### src/rtl/pci_defs.sv
// rtl/pci_defs.sv - PCI command encodings and target state type
package pci_defs;

    localparam logic [3:0] CMD_IORD  = 4'b0010;
    localparam logic [3:0] CMD_IOWR  = 4'b0011;
    localparam logic [3:0] CMD_MEMRD = 4'b0110;
    localparam logic [3:0] CMD_MEMWR = 4'b0111;
    localparam logic [3:0] CMD_CFGRD = 4'b1010;
    localparam logic [3:0] CMD_CFGWR = 4'b1011;

    typedef enum logic [1:0] {
        ST_IDLE = 2'd0,
        ST_WAIT = 2'd1,
        ST_DATA = 2'd2,
        ST_TURN = 2'd3
    } tgt_state_e;

    function automatic int idx_width(input int depth);
        return (depth > 1) ? $clog2(depth) : 1;
    endfunction

endpackage

### src/rtl/pci_io_regfile.sv
// rtl/pci_io_regfile.sv - DWORD register file, byte-enable write, registered read
module pci_io_regfile #(
    parameter int          DEPTH     = 12,
    parameter int          IDX_W     = 4,
    parameter logic [31:0] RESET_VAL = 32'h0000_0000
) (
    input  logic             clk,
    input  logic             rst_n,
    input  logic             wr_en,
    input  logic [IDX_W-1:0] wr_idx,
    input  logic [3:0]       wr_be,
    input  logic [31:0]      wr_data,
    input  logic             rd_en,
    input  logic [IDX_W-1:0] rd_idx,
    output logic [31:0]      rd_data
);

    logic [31:0] mem [DEPTH];

    always_ff @(posedge clk or negedge rst_n) begin
        if (!rst_n) begin
            for (int i = 0; i < DEPTH; i++) begin
                mem[i] <= RESET_VAL;
            end
        end else if (wr_en && (int'(wr_idx) < DEPTH)) begin
            for (int b = 0; b < 4; b++) begin
                if (wr_be[b]) begin
                    mem[wr_idx][8*b +: 8] <= wr_data[8*b +: 8];
                end
            end
        end
    end

    // Out-of-range indices read as zero rather than aliasing another word
    always_ff @(posedge clk or negedge rst_n) begin
        if (!rst_n) begin
            rd_data <= 32'h0;
        end else if (rd_en) begin
            rd_data <= (int'(rd_idx) < DEPTH) ? mem[rd_idx] : 32'h0;
        end
    end

endmodule

### src/rtl/pci_io_target.sv
// rtl/pci_io_target.sv - PCI I/O-space target with windowed register file
module pci_io_target
    import pci_defs::*;
#(
    parameter logic [31:0] BASE_ADDR   = 32'h0000_03B0,
    parameter logic [31:0] LIMIT_ADDR  = 32'h0000_03DF,
    parameter int          WAIT_STATES = 0,
    parameter logic [31:0] RESET_VAL   = 32'h0000_0000
) (
    input  logic        pci_clk_i,
    input  logic        pci_rst_ni,
    input  logic        pci_frame_ni,
    input  logic        pci_irdy_ni,
    input  logic [3:0]  pci_cbe_ni,
    input  logic [31:0] pci_ad_i,
    output logic [31:0] pci_ad_o,
    output logic        pci_ad_oe_o,
    output logic        pci_devsel_no,
    output logic        pci_trdy_no,
    output logic        pci_stop_no,
    output logic        pci_ctl_oe_o
);

    localparam logic [31:0] BASE_WORD = BASE_ADDR >> 2;
    localparam int          DEPTH     = int'((LIMIT_ADDR >> 2) - BASE_WORD) + 1;
    localparam int          IDX_W     = idx_width(DEPTH);
    localparam logic [2:0]  WS_LOAD   = 3'(WAIT_STATES - 1);

    tgt_state_e       state_q, state_d;
    logic             frame_q;
    logic             is_read_q;
    logic [IDX_W-1:0] idx_q;
    logic [2:0]       cnt_q;

    logic             addr_phase, is_io_cmd, in_window, hit;
    logic [IDX_W-1:0] dec_idx, rd_idx;
    logic             rd_en, wr_en;
    logic [31:0]      rd_data;

    assign addr_phase = !pci_frame_ni && frame_q && (state_q == ST_IDLE);
    assign is_io_cmd  = (pci_cbe_ni == CMD_IORD) || (pci_cbe_ni == CMD_IOWR);
    assign in_window  = (pci_ad_i >= BASE_ADDR) && (pci_ad_i <= LIMIT_ADDR);
    assign hit        = addr_phase && is_io_cmd && in_window;
    assign dec_idx    = IDX_W'((pci_ad_i >> 2) - BASE_WORD);
    // Zero-wait reads fetch straight from the decoded address so data is ready on DATA entry
    assign rd_idx     = (state_q == ST_IDLE) ? dec_idx : idx_q;

    always_ff @(posedge pci_clk_i or negedge pci_rst_ni) begin
        if (!pci_rst_ni) begin
            state_q   <= ST_IDLE;
            frame_q   <= 1'b1;
            is_read_q <= 1'b0;
            idx_q     <= '0;
            cnt_q     <= '0;
        end else begin
            state_q <= state_d;
            frame_q <= pci_frame_ni;
            if (hit) begin
                idx_q     <= dec_idx;
                is_read_q <= ~pci_cbe_ni[0];
                cnt_q     <= WS_LOAD;
            end else if ((state_q == ST_WAIT) && (cnt_q != 3'd0)) begin
                cnt_q <= cnt_q - 3'd1;
            end
        end
    end

    always_comb begin
        state_d = state_q;
        rd_en   = 1'b0;
        wr_en   = 1'b0;
        unique case (state_q)
            ST_IDLE: begin
                if (hit) begin
                    if (WAIT_STATES == 0) begin
                        state_d = ST_DATA;
                        rd_en   = ~pci_cbe_ni[0];
                    end else begin
                        state_d = ST_WAIT;
                    end
                end
            end
            ST_WAIT: begin
                if (pci_frame_ni && pci_irdy_ni) begin
                    state_d = ST_TURN;
                end else if (cnt_q == 3'd0) begin
                    state_d = ST_DATA;
                    rd_en   = is_read_q;
                end
            end
            ST_DATA: begin
                if (!pci_irdy_ni) begin
                    wr_en   = ~is_read_q;
                    state_d = ST_TURN;
                end else if (pci_frame_ni) begin
                    state_d = ST_TURN;
                end
            end
            ST_TURN: state_d = ST_IDLE;
            default: state_d = ST_IDLE;
        endcase
    end

    // Outputs decode directly from state so an async reset releases them at once
    always_comb begin
        pci_devsel_no = 1'b1;
        pci_trdy_no   = 1'b1;
        pci_stop_no   = 1'b1;
        pci_ctl_oe_o  = 1'b0;
        pci_ad_oe_o   = 1'b0;
        unique case (state_q)
            ST_WAIT: begin
                pci_devsel_no = 1'b0;
                pci_ctl_oe_o  = 1'b1;
                pci_ad_oe_o   = is_read_q;
            end
            ST_DATA: begin
                pci_devsel_no = 1'b0;
                pci_trdy_no   = 1'b0;
                pci_stop_no   = 1'b0;
                pci_ctl_oe_o  = 1'b1;
                pci_ad_oe_o   = is_read_q;
            end
            ST_TURN: pci_ctl_oe_o = 1'b1;
            default: ;
        endcase
    end

    assign pci_ad_o = rd_data;

    pci_io_regfile #(
        .DEPTH     (DEPTH),
        .IDX_W     (IDX_W),
        .RESET_VAL (RESET_VAL)
    ) u_regfile (
        .clk     (pci_clk_i),
        .rst_n   (pci_rst_ni),
        .wr_en   (wr_en),
        .wr_idx  (idx_q),
        .wr_be   (~pci_cbe_ni),
        .wr_data (pci_ad_i),
        .rd_en   (rd_en),
        .rd_idx  (rd_idx),
        .rd_data (rd_data)
    );

endmodule
### config.mk
export PLATFORM = asap7
export DESIGN_NAME = pci_io_target
export DESIGN_NICKNAME = d
export VERILOG_FILES = /design/src/rtl/pci_defs.sv /design/src/rtl/pci_io_regfile.sv /design/src/rtl/pci_io_target.sv
export SDC_FILE = /design/constraint.sdc
export NUM_CORES = 1
export LEC_CHECK = 0
export BUFFER_PORTS_ARGS = -buffer_cell BUFx2_ASAP7_75t_R
export CAP_MARGIN = 10
export CORE_ASPECT_RATIO = 1.4
export CORE_MARGIN = 1
export CORE_UTILIZATION = 55
export CORNER = BC
export CTS_CLUSTER_SIZE = 24
export DETAILED_ROUTE_END_ITERATION = 7
export GPL_TIMING_DRIVEN = 0
export PLACE_DENSITY = 0.74
export SLEW_MARGIN = 20
export SYNTH_ARGS = -nofsm -noshare
export SYNTH_HDL_FRONTEND = slang
export SYNTH_SLANG_ARGS = --single-unit
### constraint.sdc
# times in ps, capacitances in fF
create_clock -name pci_clk_i -period 372 [get_ports pci_clk_i]
set_input_delay 0 -clock pci_clk_i [delete_from_list [all_inputs] [get_ports pci_clk_i]]
set_output_delay 0 -clock pci_clk_i [all_outputs]
set_load 0.5 [all_outputs]
# After elaboration in Yosys (flattened, before gate mapping)
# Cells that the tools add are included.
[op_classes] n_addsub=2 order_cmp=7 eq_ne=8 muxes=42 bitwise=5 n_reduce_logical=18
[op_table] operator="384-bit two-way mux" n=7
[op_table] operator="384-bit bitwise mux" n=4
[op_table] operator="32-bit demux with 4-bit select" n=4
[op_table] operator="32-bit binary-select mux with 4-bit select" n=1
[op_table] operator="32-bit two-way mux" n=4
[op_table] operator="32-bit by 10-bit greater-or-equal comparator with 1-bit output (second input constant)" n=1
[op_table] operator="32-bit by 10-bit less-or-equal comparator with 1-bit output (second input constant)" n=1
[op_table] operator="24-bit two-way mux" n=1
[op_table] operator="16-bit two-way mux" n=1
[op_table] operator="5-bit greater-or-equal comparator (second input constant)" n=2
[op_table] operator="2-bit two-way mux" n=5
[op_table] operator="4-bit NOT with 5-bit output" n=2
[op_table] operator="1-bit logical AND" n=9
[op_table] operator="1-bit two-way mux" n=9
[op_table] operator="4-bit by 2-bit == test with 1-bit output (second input constant)" n=2
[op_table] operator="4-bit < comparator (second input constant)" n=2
[op_table] operator="8-bit two-way mux" n=1
[op_table] operator="2-bit case mux with 4 select lines" n=1
[op_table] operator="3-bit two-way mux" n=2
[op_table] operator="5-bit by 1-bit < comparator with 1-bit output (second input constant)" n=1
[op_table] operator="2-bit == test (second input constant)" n=2
[op_table] operator="4-bit two-way mux" n=1
[op_table] operator="4-bit NOT" n=1
[op_table] operator="4-bit subtractor (second input constant)" n=1
[op_table] operator="16 further kinds" n=17
[word_totals] regBits=427 in_bits=40 out_inout_bits=37 wordCells=100

# Logic depth before layout (Yosys ltp)
# Gate-level depths: netlist of the first run.
[depth] word_depth=16 ltp_mapped=10

# Cells and area by module
# Synthesis of the first run repeated with hierarchy kept, for this count alone.
[hier_totals] hier_cells=2396 area_unflattened_um2=336.434
[by_module_without_submodules] mod="pci_io_regfile" instances=1 cells_each=2304 area_each_um2=324.376 seq_area_each_um2=157.697
[by_module_without_submodules] mod="pci_io_target" instances=1 cells_each=92 area_each_um2=12.058 seq_area_each_um2=4.170

# Worst setup path after synthesis of the first run
# Ideal clock, no wire load.
[synth_timing] path_kind="reg2reg" from="register state_q[0]" to="register u_regfile.rd_data[19]" setup_ps=15.5 arrival_time_ps=216.3 required_ps=356.5 setup_slack_ps=140.2 stages_incl_launch_ff=10 path_buffers=3 path_cell_list="DFFASRHQNx1 > BUFx6f > NAND3x2 > OAI21x1 > BUFx3 > BUFx2 > AO21x1 > OA211x2 > OR4x1 > AOI22x1"
[synth_between] elab_chain_len=7
[synth_lines] item="start, declared" line_no="pci_io_target.sv:29" rtl="tgt_state_e state_q, state_d;"
[synth_lines] item="start signal, assigned" line_no="pci_io_target.sv:56" rtl="state_q <= state_d;"
[synth_lines] item="2-bit zero test" line_no="pci_io_target.sv:40, pci_io_target.sv:46, pci_io_target.sv:72"
[synth_lines] item="4-bit two-way mux" line_no="pci_io_target.sv:46" rtl="assign rd_idx = (state_q == ST_IDLE) ? dec_idx : idx_q;"
[synth_lines] item="4-bit NOT with 5-bit output (implied by the code)" line_no="pci_io_regfile.sv:39" rtl="rd_data <= (int'(rd_idx) < DEPTH) ? mem[rd_idx] : 32'h0;"
[synth_lines] item="32-bit binary-select mux with 4-bit select" line_no="pci_io_regfile.sv:39"
[synth_lines] item="32-bit two-way mux (implied by the code) (2 in series)" line_no="pci_io_regfile.sv:39"
[synth_lines] item="32-bit two-way mux" line_no="pci_io_regfile.sv:39"
[synth_lines] item="end signal, assigned" line_no="pci_io_regfile.sv:39"
[synth_lines] item="end, declared" line_no="pci_io_regfile.sv:15" rtl="output logic [31:0] rd_data"
# Parallel ways exist; a longest one is shown, timed or not. The select of a mux whose other input is x is not followed.
# A chain may end at the register's enable or synchronous reset.

# Final worst setup path of the first run
[layout_timing] from="register state_q[0]" to="register u_regfile.rd_data[18]"
# The elaborated chain is that of the path after synthesis.

==> implementation parameters, run 1 <==
Parameter                              Value

Outcome
  Run status ... finished clean

Logic synthesis
  Post-synthesis instance area ... 329 µm²
  Cells after synthesis ... 2206
  Proportion of netlist area held by the largest area contributor ... 0.492
  Largest cells by area after synthesis ... DFFASRHQNx1, AO21x1, NOR2x1
  Dominant cell type by area after synthesis ... DFFASRHQNx1
  Post-synth top flop ... DFFASRHQNx1
  Number of different library cells in the post-synthesis netlist ... 38
  Flops & latches, synth ... 427
  Mean Syn Cell Area ... 0.149 µm²
  Total number of yosys warnings ... 1
  Sequential fraction of the synthesis area ... 0.492
  Proportion of synthesized flip-flops having asynchronous set or reset ... 1.00

Setup path
  Crit-path most repeated cell ... AO21x1
  Critical-path maximum fanout ... 10
  Cell depth of the worst flop-to-flop path ... 9
  Kind of launch point of the worst setup path ... flip-flop
  Cell breakdown of the critical path ... AND2x2 > BUFx3 > OA21x2 > BUFx3 > BUFx2 > AO21x1 > AO21x1 > AO21x1 > AOI22x1
  Data arrival, critical path ... 343 ps
  Critical path data required time ... 428 ps
  Slowest stage cell on the critical path ... DFFASRHQNx1
  Setup crit end kind ... flip-flop
  Setup Crit Path Kind ... reg2reg
  Slowest cell delay on critical path ... 53 ps

Timing
  Final critical-path setup slack ... 84.7 ps
  RSZ-0062 raised after global routing ... false
  Total of endpoints with negative setup slack in the final report ... 0
  Final critical path time including I/O delays and setup ... 287 ps
  Final number of hold-violating endpoints ... 0
  Worst rel slew slack ... 0.202
  Period utilisation layout ... 0.772
  Worst-case hold slack ... 0.0371 ps
  Worst Clk Skew ... 10.5 ps
  Setup total negative slack ... 0 ps
  Least-Margin Pin Slew ... 255 ps
  Final Slew Violations ... 0
  Achievable Freq ... 3480 MHz

Die
  FP Rows ... 106
  Starting utilization of the core area ... 0.557
  Die outline area ... 702 µm²
  Die height ... 30.9 µm
  Count of boundary I/O pins ... 77
  Total core area ... 590 µm²
  Horizontal die dimension ... 22.7 µm

Clocking
  Clock Sinks ... 427
  Maximum buffer depth of the clock tree ... 3
  Post-cts resize count ... 0
  Worst skew pair latency ... 78 ps
  Setup Fix Bufs, Post-CTS ... 0
  Number of levels in the clock H-tree ... 1
  Post-CTS clock slew at the launch and capture registers of the worst setup and hold paths ... 16 ps
  CTS Root Cell ... BUFx8
  TritonCTS clock tree ... done
  Post-cts hold buffer count ... 238
  Number of buffers created by CTS ... 22

Flow run
  Number of violations of the max-capacitance limit ... 0

Global route
  Wire length of the first global-routing pass ... 13800 µm
  Largest net degree at the start of global routing ... 103
  Via count of the first global-routing pass ... 22888
  Total routing resource utilization after global routing ... 0.161
  Gr ovfl total ... 0

Placement
  Number of I/O port buffers ... 75
  Routability Congestion ... 0.644
  Post-detailed-placement cell area ... 361 µm²
  Number of cells in the design after placement ... 2923
  Worst setup slack before clock tree synthesis ... 94.2 ps
  Detailed-placement wirelength estimate ... 6720 µm

Layout
  Layout overhead on the synthesized area ... 17.6%
  Net count, final ... 3013
  Fraction of layout instances using a drive strength above 1 ... 0.316
  Most common cell after layout, fill and taps aside ... AO21x1
  Antenna diodes ... 0
  Final instance area ... 387 µm²
  Number of non-filler instances in the completed layout ... 3197
  Commonest cells after routing, fill and taps aside ... AO21x1, BUFx2, DFFASRHQNx1, TIEHIx1, NOR2x1

Pwr
  Maximum VDD drop ... 5040 µV
  Pwr Density ... 8360 mW/mm²
  Leak Pwr ... 237 nW

Drt
  Routed vias ... 25392
  Detailed-route vias per instance ... 7.94
  Number of nets with antenna violations after detailed routing ... 0
  Total DRC errors in the routed layout ... 0
  Count of routing violations after the opening detailed-route iteration ... 708
  Initial DRT Pass Iterations ... 4
  Routed wire length ... 9520 µm
  Average wire per cell in the routed design ... 2.98 µm

Worst hold path
  Worst min path class ... in2async
## kinds of logic (layout without fill, tap and decap cells)
| kind of cell | after synthesis | in the layout | synth area share |
|---|---|---|---|
| XOR/XNOR | 1 | 1 | 0.000487 |
| AO/OA/AOI/OAI | 823 | 823 | 0.248 |
| buffers and inverters | 244 | 597 | 0.0592 |
| AND/OR/NAND/NOR | 710 | 710 | 0.200 |
| other | 1 | 427 | 0.000133 |
| flip-flops | 427 | 427 | 0.492 |
## synthesized netlist by cell type, drive strengths merged, types with 3 or more instances
library cell	number
OR2	13
AND4	14
OA21	172
OR4	14
OR5	4
NAND2	33
INV	58
BUF	186
AND2	109
OAI21	4
AND3	93
AO21	524
OR3	45
AOI21	4
DFFASRHQN	427
NOR2	379
OA211	50
NAND3	3
AO211	9
AOI22	32
AO221	24
## per-stage QoR
stage | power, mW | util
floorplan | 1.83 | -
global placement | 2.01 | 0.609
detailed placement | 1.95 | 0.611
CTS | 3.22 | 0.656
global route | 3.29 | 0.656
finish | 3.24 | 0.656
## state kept, by name, indices dropped and copies added (netlist names)
signal	count
cnt_q	3
frame_q	1
idx_q	4
is_read_q	1
state_q	2
u_regfile.mem	384
u_regfile.rd_data	32
## power by group
part           internal [mW]  switching (mW)  total, mW  leakage (nW)
Clock                  0.673           0.595       1.27          8.83
Sequential              1.53          0.0215       1.55          55.4
Combinational          0.161           0.259      0.420           173
## layout make-up
class	instances	area (µm²)
clock inverter	1	0.0729
clock buffer	35	8.97
buffer	186	16.9
tie	427	18.7
multi-input combinational	1534	148
fill	3005	203
tap	212	6.18
sequential	427	162
timing repair buffer	317	24.2
inverter	58	2.55
## critical path, delay by kind of cell, from the launching register on
kind | cells | cell delay (ps)
AO/OA/AOI/OAI | 5 | 106
buffers and inverters | 3 | 76
flip-flops | 1 | 53
AND/OR/NAND/NOR | 1 | 22
## metal layers
metal	share of wire	wire length [µm]	vias to the layer above	GRT usage
M7	0.00074	7	-	0.00103
M6	0.0016	15	2	0.00144
M5	0.051	490	10	0.0527
M4	0.13	1270	294	0.0377
M3	0.54	5120	2335	0.364
M2	0.27	2610	14080	0.324
M1	-	-	8671	-
## path summary, 6_finish.rpt
check                                     start                    end  slack [ps]
setup / recovery                     state_q[0]  u_regfile.rd_data[18]          85
hold / removal                       pci_rst_ni      u_regfile.mem[14]        0.04
setup reg to reg                     state_q[0]  u_regfile.rd_data[18]          85
hold reg to reg            u_regfile.rd_data[6]   u_regfile.rd_data[6]          38
max in group asynchronous            pci_rst_ni     u_regfile.mem[221]         165
min in group pci_clk_i            pci_cbe_ni[3]  u_regfile.rd_data[31]           5
Power figures use the tool's default switching activity.
==> run 2, diff against run 1 <==
- PLACE_DENSITY: 0.74 -> 0.77
- clock period: 372 -> 240 ps (I/O delays scaled with it)
==> implementation parameters, run 2 (same netlist as run 1, synthesis figures left out) <==
Parameter                              Value

Outcome
  Run status ... complete, but fails checks
  Violations in the final reports ... hold timing, setup timing

Die
  Horizontal die dimension ... 22.7 µm (unchanged)
  Starting utilization of the core area ... 0.557 (unchanged)
  Count of boundary I/O pins ... 77 (unchanged)
  Die height ... 30.9 µm (unchanged)
  FP Rows ... 106 (unchanged)
  Die outline area ... 702 µm² (unchanged)
  Total core area ... 590 µm² (unchanged)

Layout
  Layout overhead on the synthesized area ... 18.2%
  Final instance area ... 389 µm² (+0.46%)
  Commonest cells after routing, fill and taps aside ... AO21x1, DFFASRHQNx1, TIEHIx1, NOR2x1, BUFx2
  Fraction of layout instances using a drive strength above 1 ... 0.314 (-0.00206)
  Area of the multi-input gates ... 149 µm² (+0.56%)
  Most common cell after layout, fill and taps aside ... AO21x1
  Storage element area ... 162 µm² (unchanged)
  Antenna diodes ... 0 (unchanged)
  Number of non-filler instances in the completed layout ... 3172 (-0.78%)
  Net count, final ... 2988 (-0.83%)
  Register ranked first by flip-flop count ... u_regfile.mem
  Flip-flop count of the largest register after layout ... 384 (unchanged)
  Filler Cell Count ... 2971 (-1.1%)
  Largest registers ... u_regfile.mem (384), u_regfile.rd_data (32), idx_q (4)

Drt
  Detailed-route vias per instance ... 8.12 (+2.2%)
  Count of routing violations after the opening detailed-route iteration ... 769 (+8.6%)
  Routed vias ... 25752 (+1.4%)
  Number of nets with antenna violations after detailed routing ... 0 (unchanged)
  Initial DRT Pass Iterations ... 4 (unchanged)
  Total DRC errors in the routed layout ... 0 (unchanged)
  Routed wire length ... 9730 µm (+2.2%)
  Average wire per cell in the routed design ... 3.07 µm (+3.0%)

Clocking
  Number of buffers created by CTS ... 22 (unchanged)
  Clock Sinks ... 427 (unchanged)
  Post-CTS clock slew at the launch and capture registers of the worst setup and hold paths ... 17 ps (about the same)
  Maximum buffer depth of the clock tree ... 3 (unchanged)
  CTS Root Cell ... BUFx8
  Number of levels in the clock H-tree ... 1 (unchanged)
  Worst skew pair latency ... 73 ps (-5 ps)
  TritonCTS clock tree ... done

Setup path
  Startpoint of the worst-slack reg-to-reg timing path ... state_q[0]
  Reg-to-Reg End ... u_regfile.rd_data[26]
  Slowest stage cell on the critical path ... DFFASRHQNx1
  Data arrival, critical path ... 317 ps (-26 ps)
  Launch point of the critical path ... state_q[0]
  Kind of launch point of the worst setup path ... flip-flop
  Crit-path most repeated cell ... BUFx6f
  Capture point of the critical path ... u_regfile.rd_data[26]
  Critical path data required time ... 295 ps (-133 ps)
  Setup crit end kind ... flip-flop
  Critical-path maximum fanout ... 10 (unchanged)
  Count of cell instances traversed by the critical path ... 9 (unchanged)
  Slowest cell delay on critical path ... 53 ps (about the same)
  Family with the most delay on the worst path ... compound AO/OA/AOI/OAI gates
  Setup Crit Path Kind ... reg2reg
  Number of buffer and inverter instances along the worst setup path ... 3 (unchanged)
  R2R Setup Slk ... -22 ps (-107 ps)
  Cell breakdown of the critical path ... BUFx6f > NAND3x2 > BUFx6f > NAND2x2 > BUFx6f > AO21x1 > OA21x2 > AO221x1 > AOI22x1
  Cell depth of the worst flop-to-flop path ... 9 (unchanged)

Global route
  Gr ovfl total ... 0 (unchanged)
  Via count of the first global-routing pass ... 22994 (+0.46%)
  Largest net degree at the start of global routing ... 101 (-1.9%)
  Wire length of the first global-routing pass ... 14000 µm (+1.5%)
  Total routing resource utilization after global routing ... 0.163 (+0.00237)

Timing
  Worst Clk Skew ... 7.71 ps (-2.76 ps)
  Final number of hold-violating endpoints ... 1 (+1)
  Total of endpoints with negative setup slack in the final report ... 271 (+271)
  Final Slew Violations ... 0 (unchanged)
  Worst-case hold slack ... -3.71 ps (-3.75 ps)
  Period utilisation layout ... 1.09 (+0.321)
  Final critical-path setup slack ... -22.4 ps (-107 ps)
  Worst rel slew slack ... 0.228 (+0.0263)
  RSZ-0062 raised after global routing ... true
  Achievable Freq ... 3810 MHz (+9.5%)
  Least-Margin Pin Slew ... 247 ps (-8.41 ps)
  Final critical path time including I/O delays and setup ... 262 ps (-25.0 ps)

Placement
  Post-detailed-placement cell area ... 361 µm² (unchanged)
  Routability Congestion ... 0.677 (+5.1%)
  Detailed-placement wirelength estimate ... 6820 µm (+1.6%)
  Number of I/O port buffers ... 75 (unchanged)
  Number of cells in the design after placement ... 2923 (unchanged)

Pwr
  Pwr Density ... 12900 mW/mm² (+55%)
  Maximum VDD drop ... 7880 µV (+56%)
  Leak Pwr ... 239 nW (+0.70%)
  Power after layout ... 5.03 mW (+55%)

Flow run
  Number of violations of the max-capacitance limit ... 0 (unchanged)

Worst hold path
  Worst min path class ... in2async
## run 2: power by group
part	internal [mW]	switching, mW
sequential	2.37	0.0333
clock	1.01	0.930
combinational	0.275	0.412
## run 2: area by class of cell
cell class	count	area share
Tie cell	427	0.0480
Sequential cell	427	0.416
Clock inverter	2	0.000375
Inverter	58	0.00656
Tap cell	212	0.0159
Buffer	186	0.0492
Timing Repair Buffer	291	0.0596
Multi-Input combinational cell	1535	0.382
Clock buffer	34	0.0223
## run 2: what timing repair did
item,in CTS,in global routing
cloned,5,1
gates resized for setup,102,27
hold endpoints to repair,724,1
endpoints found under the setup margin,172,373
hold buffers,183,1
pin swaps,26,20
setup buffers,19,4
## run 2: worst min-delay path by stage
stage | startpoint | to | cells after the start | slack, ps
global route | pci_ad_i[4] | u_regfile.mem[228] | 6 | 0.5
floorplan | pci_rst_ni | frame_q | 0 | -26
global placement | pci_frame_ni | frame_q | 1 | 10
detailed placement | pci_rst_ni | u_regfile.mem[17] | 1 | 9
finish | pci_rst_ni | u_regfile.mem[17] | 4 | -4
CTS | pci_ad_i[2] | u_regfile.mem[290] | 6 | 0.3
## run 2: metrics by stage
| step | TNS (ps) | setup WS, ps | utilization | hold WS [ps] |
|---|---|---|---|---|
| after global placement | -121904 | -500 | 0.609 | 9.87 |
| after global routing | -1800 | -20.0 | 0.659 | 0.530 |
| after floorplan | 0 | 8.17 | - | -25.8 |
| after CTS | -211 | -10.3 | 0.656 | 0.262 |
| final | -1345 | -22.4 | 0.659 | -3.71 |
| after detailed placement | -1027 | -41.8 | 0.611 | 8.54 |
## run 2: worst reg2reg max path, stage by stage (launching register included)
cell and delay [ps]:
DFFASRHQNx1 53, BUFx6f 22, NAND3x2 25, BUFx6f 23, NAND2x2 13, BUFx6f 20
AO21x1 27, OA21x2 18, AO221x1 28, AOI22x1 15
## run 2: per-layer routing
metal,vias up,wire length [µm],global-route usage
M5,10,525,0.0555
M3,2617,5120,0.362
M2,14144,2570,0.335
M1,8621,-,-
M4,350,1450,0.0359
M7,-,57,0.00797
M6,10,5,0.000811
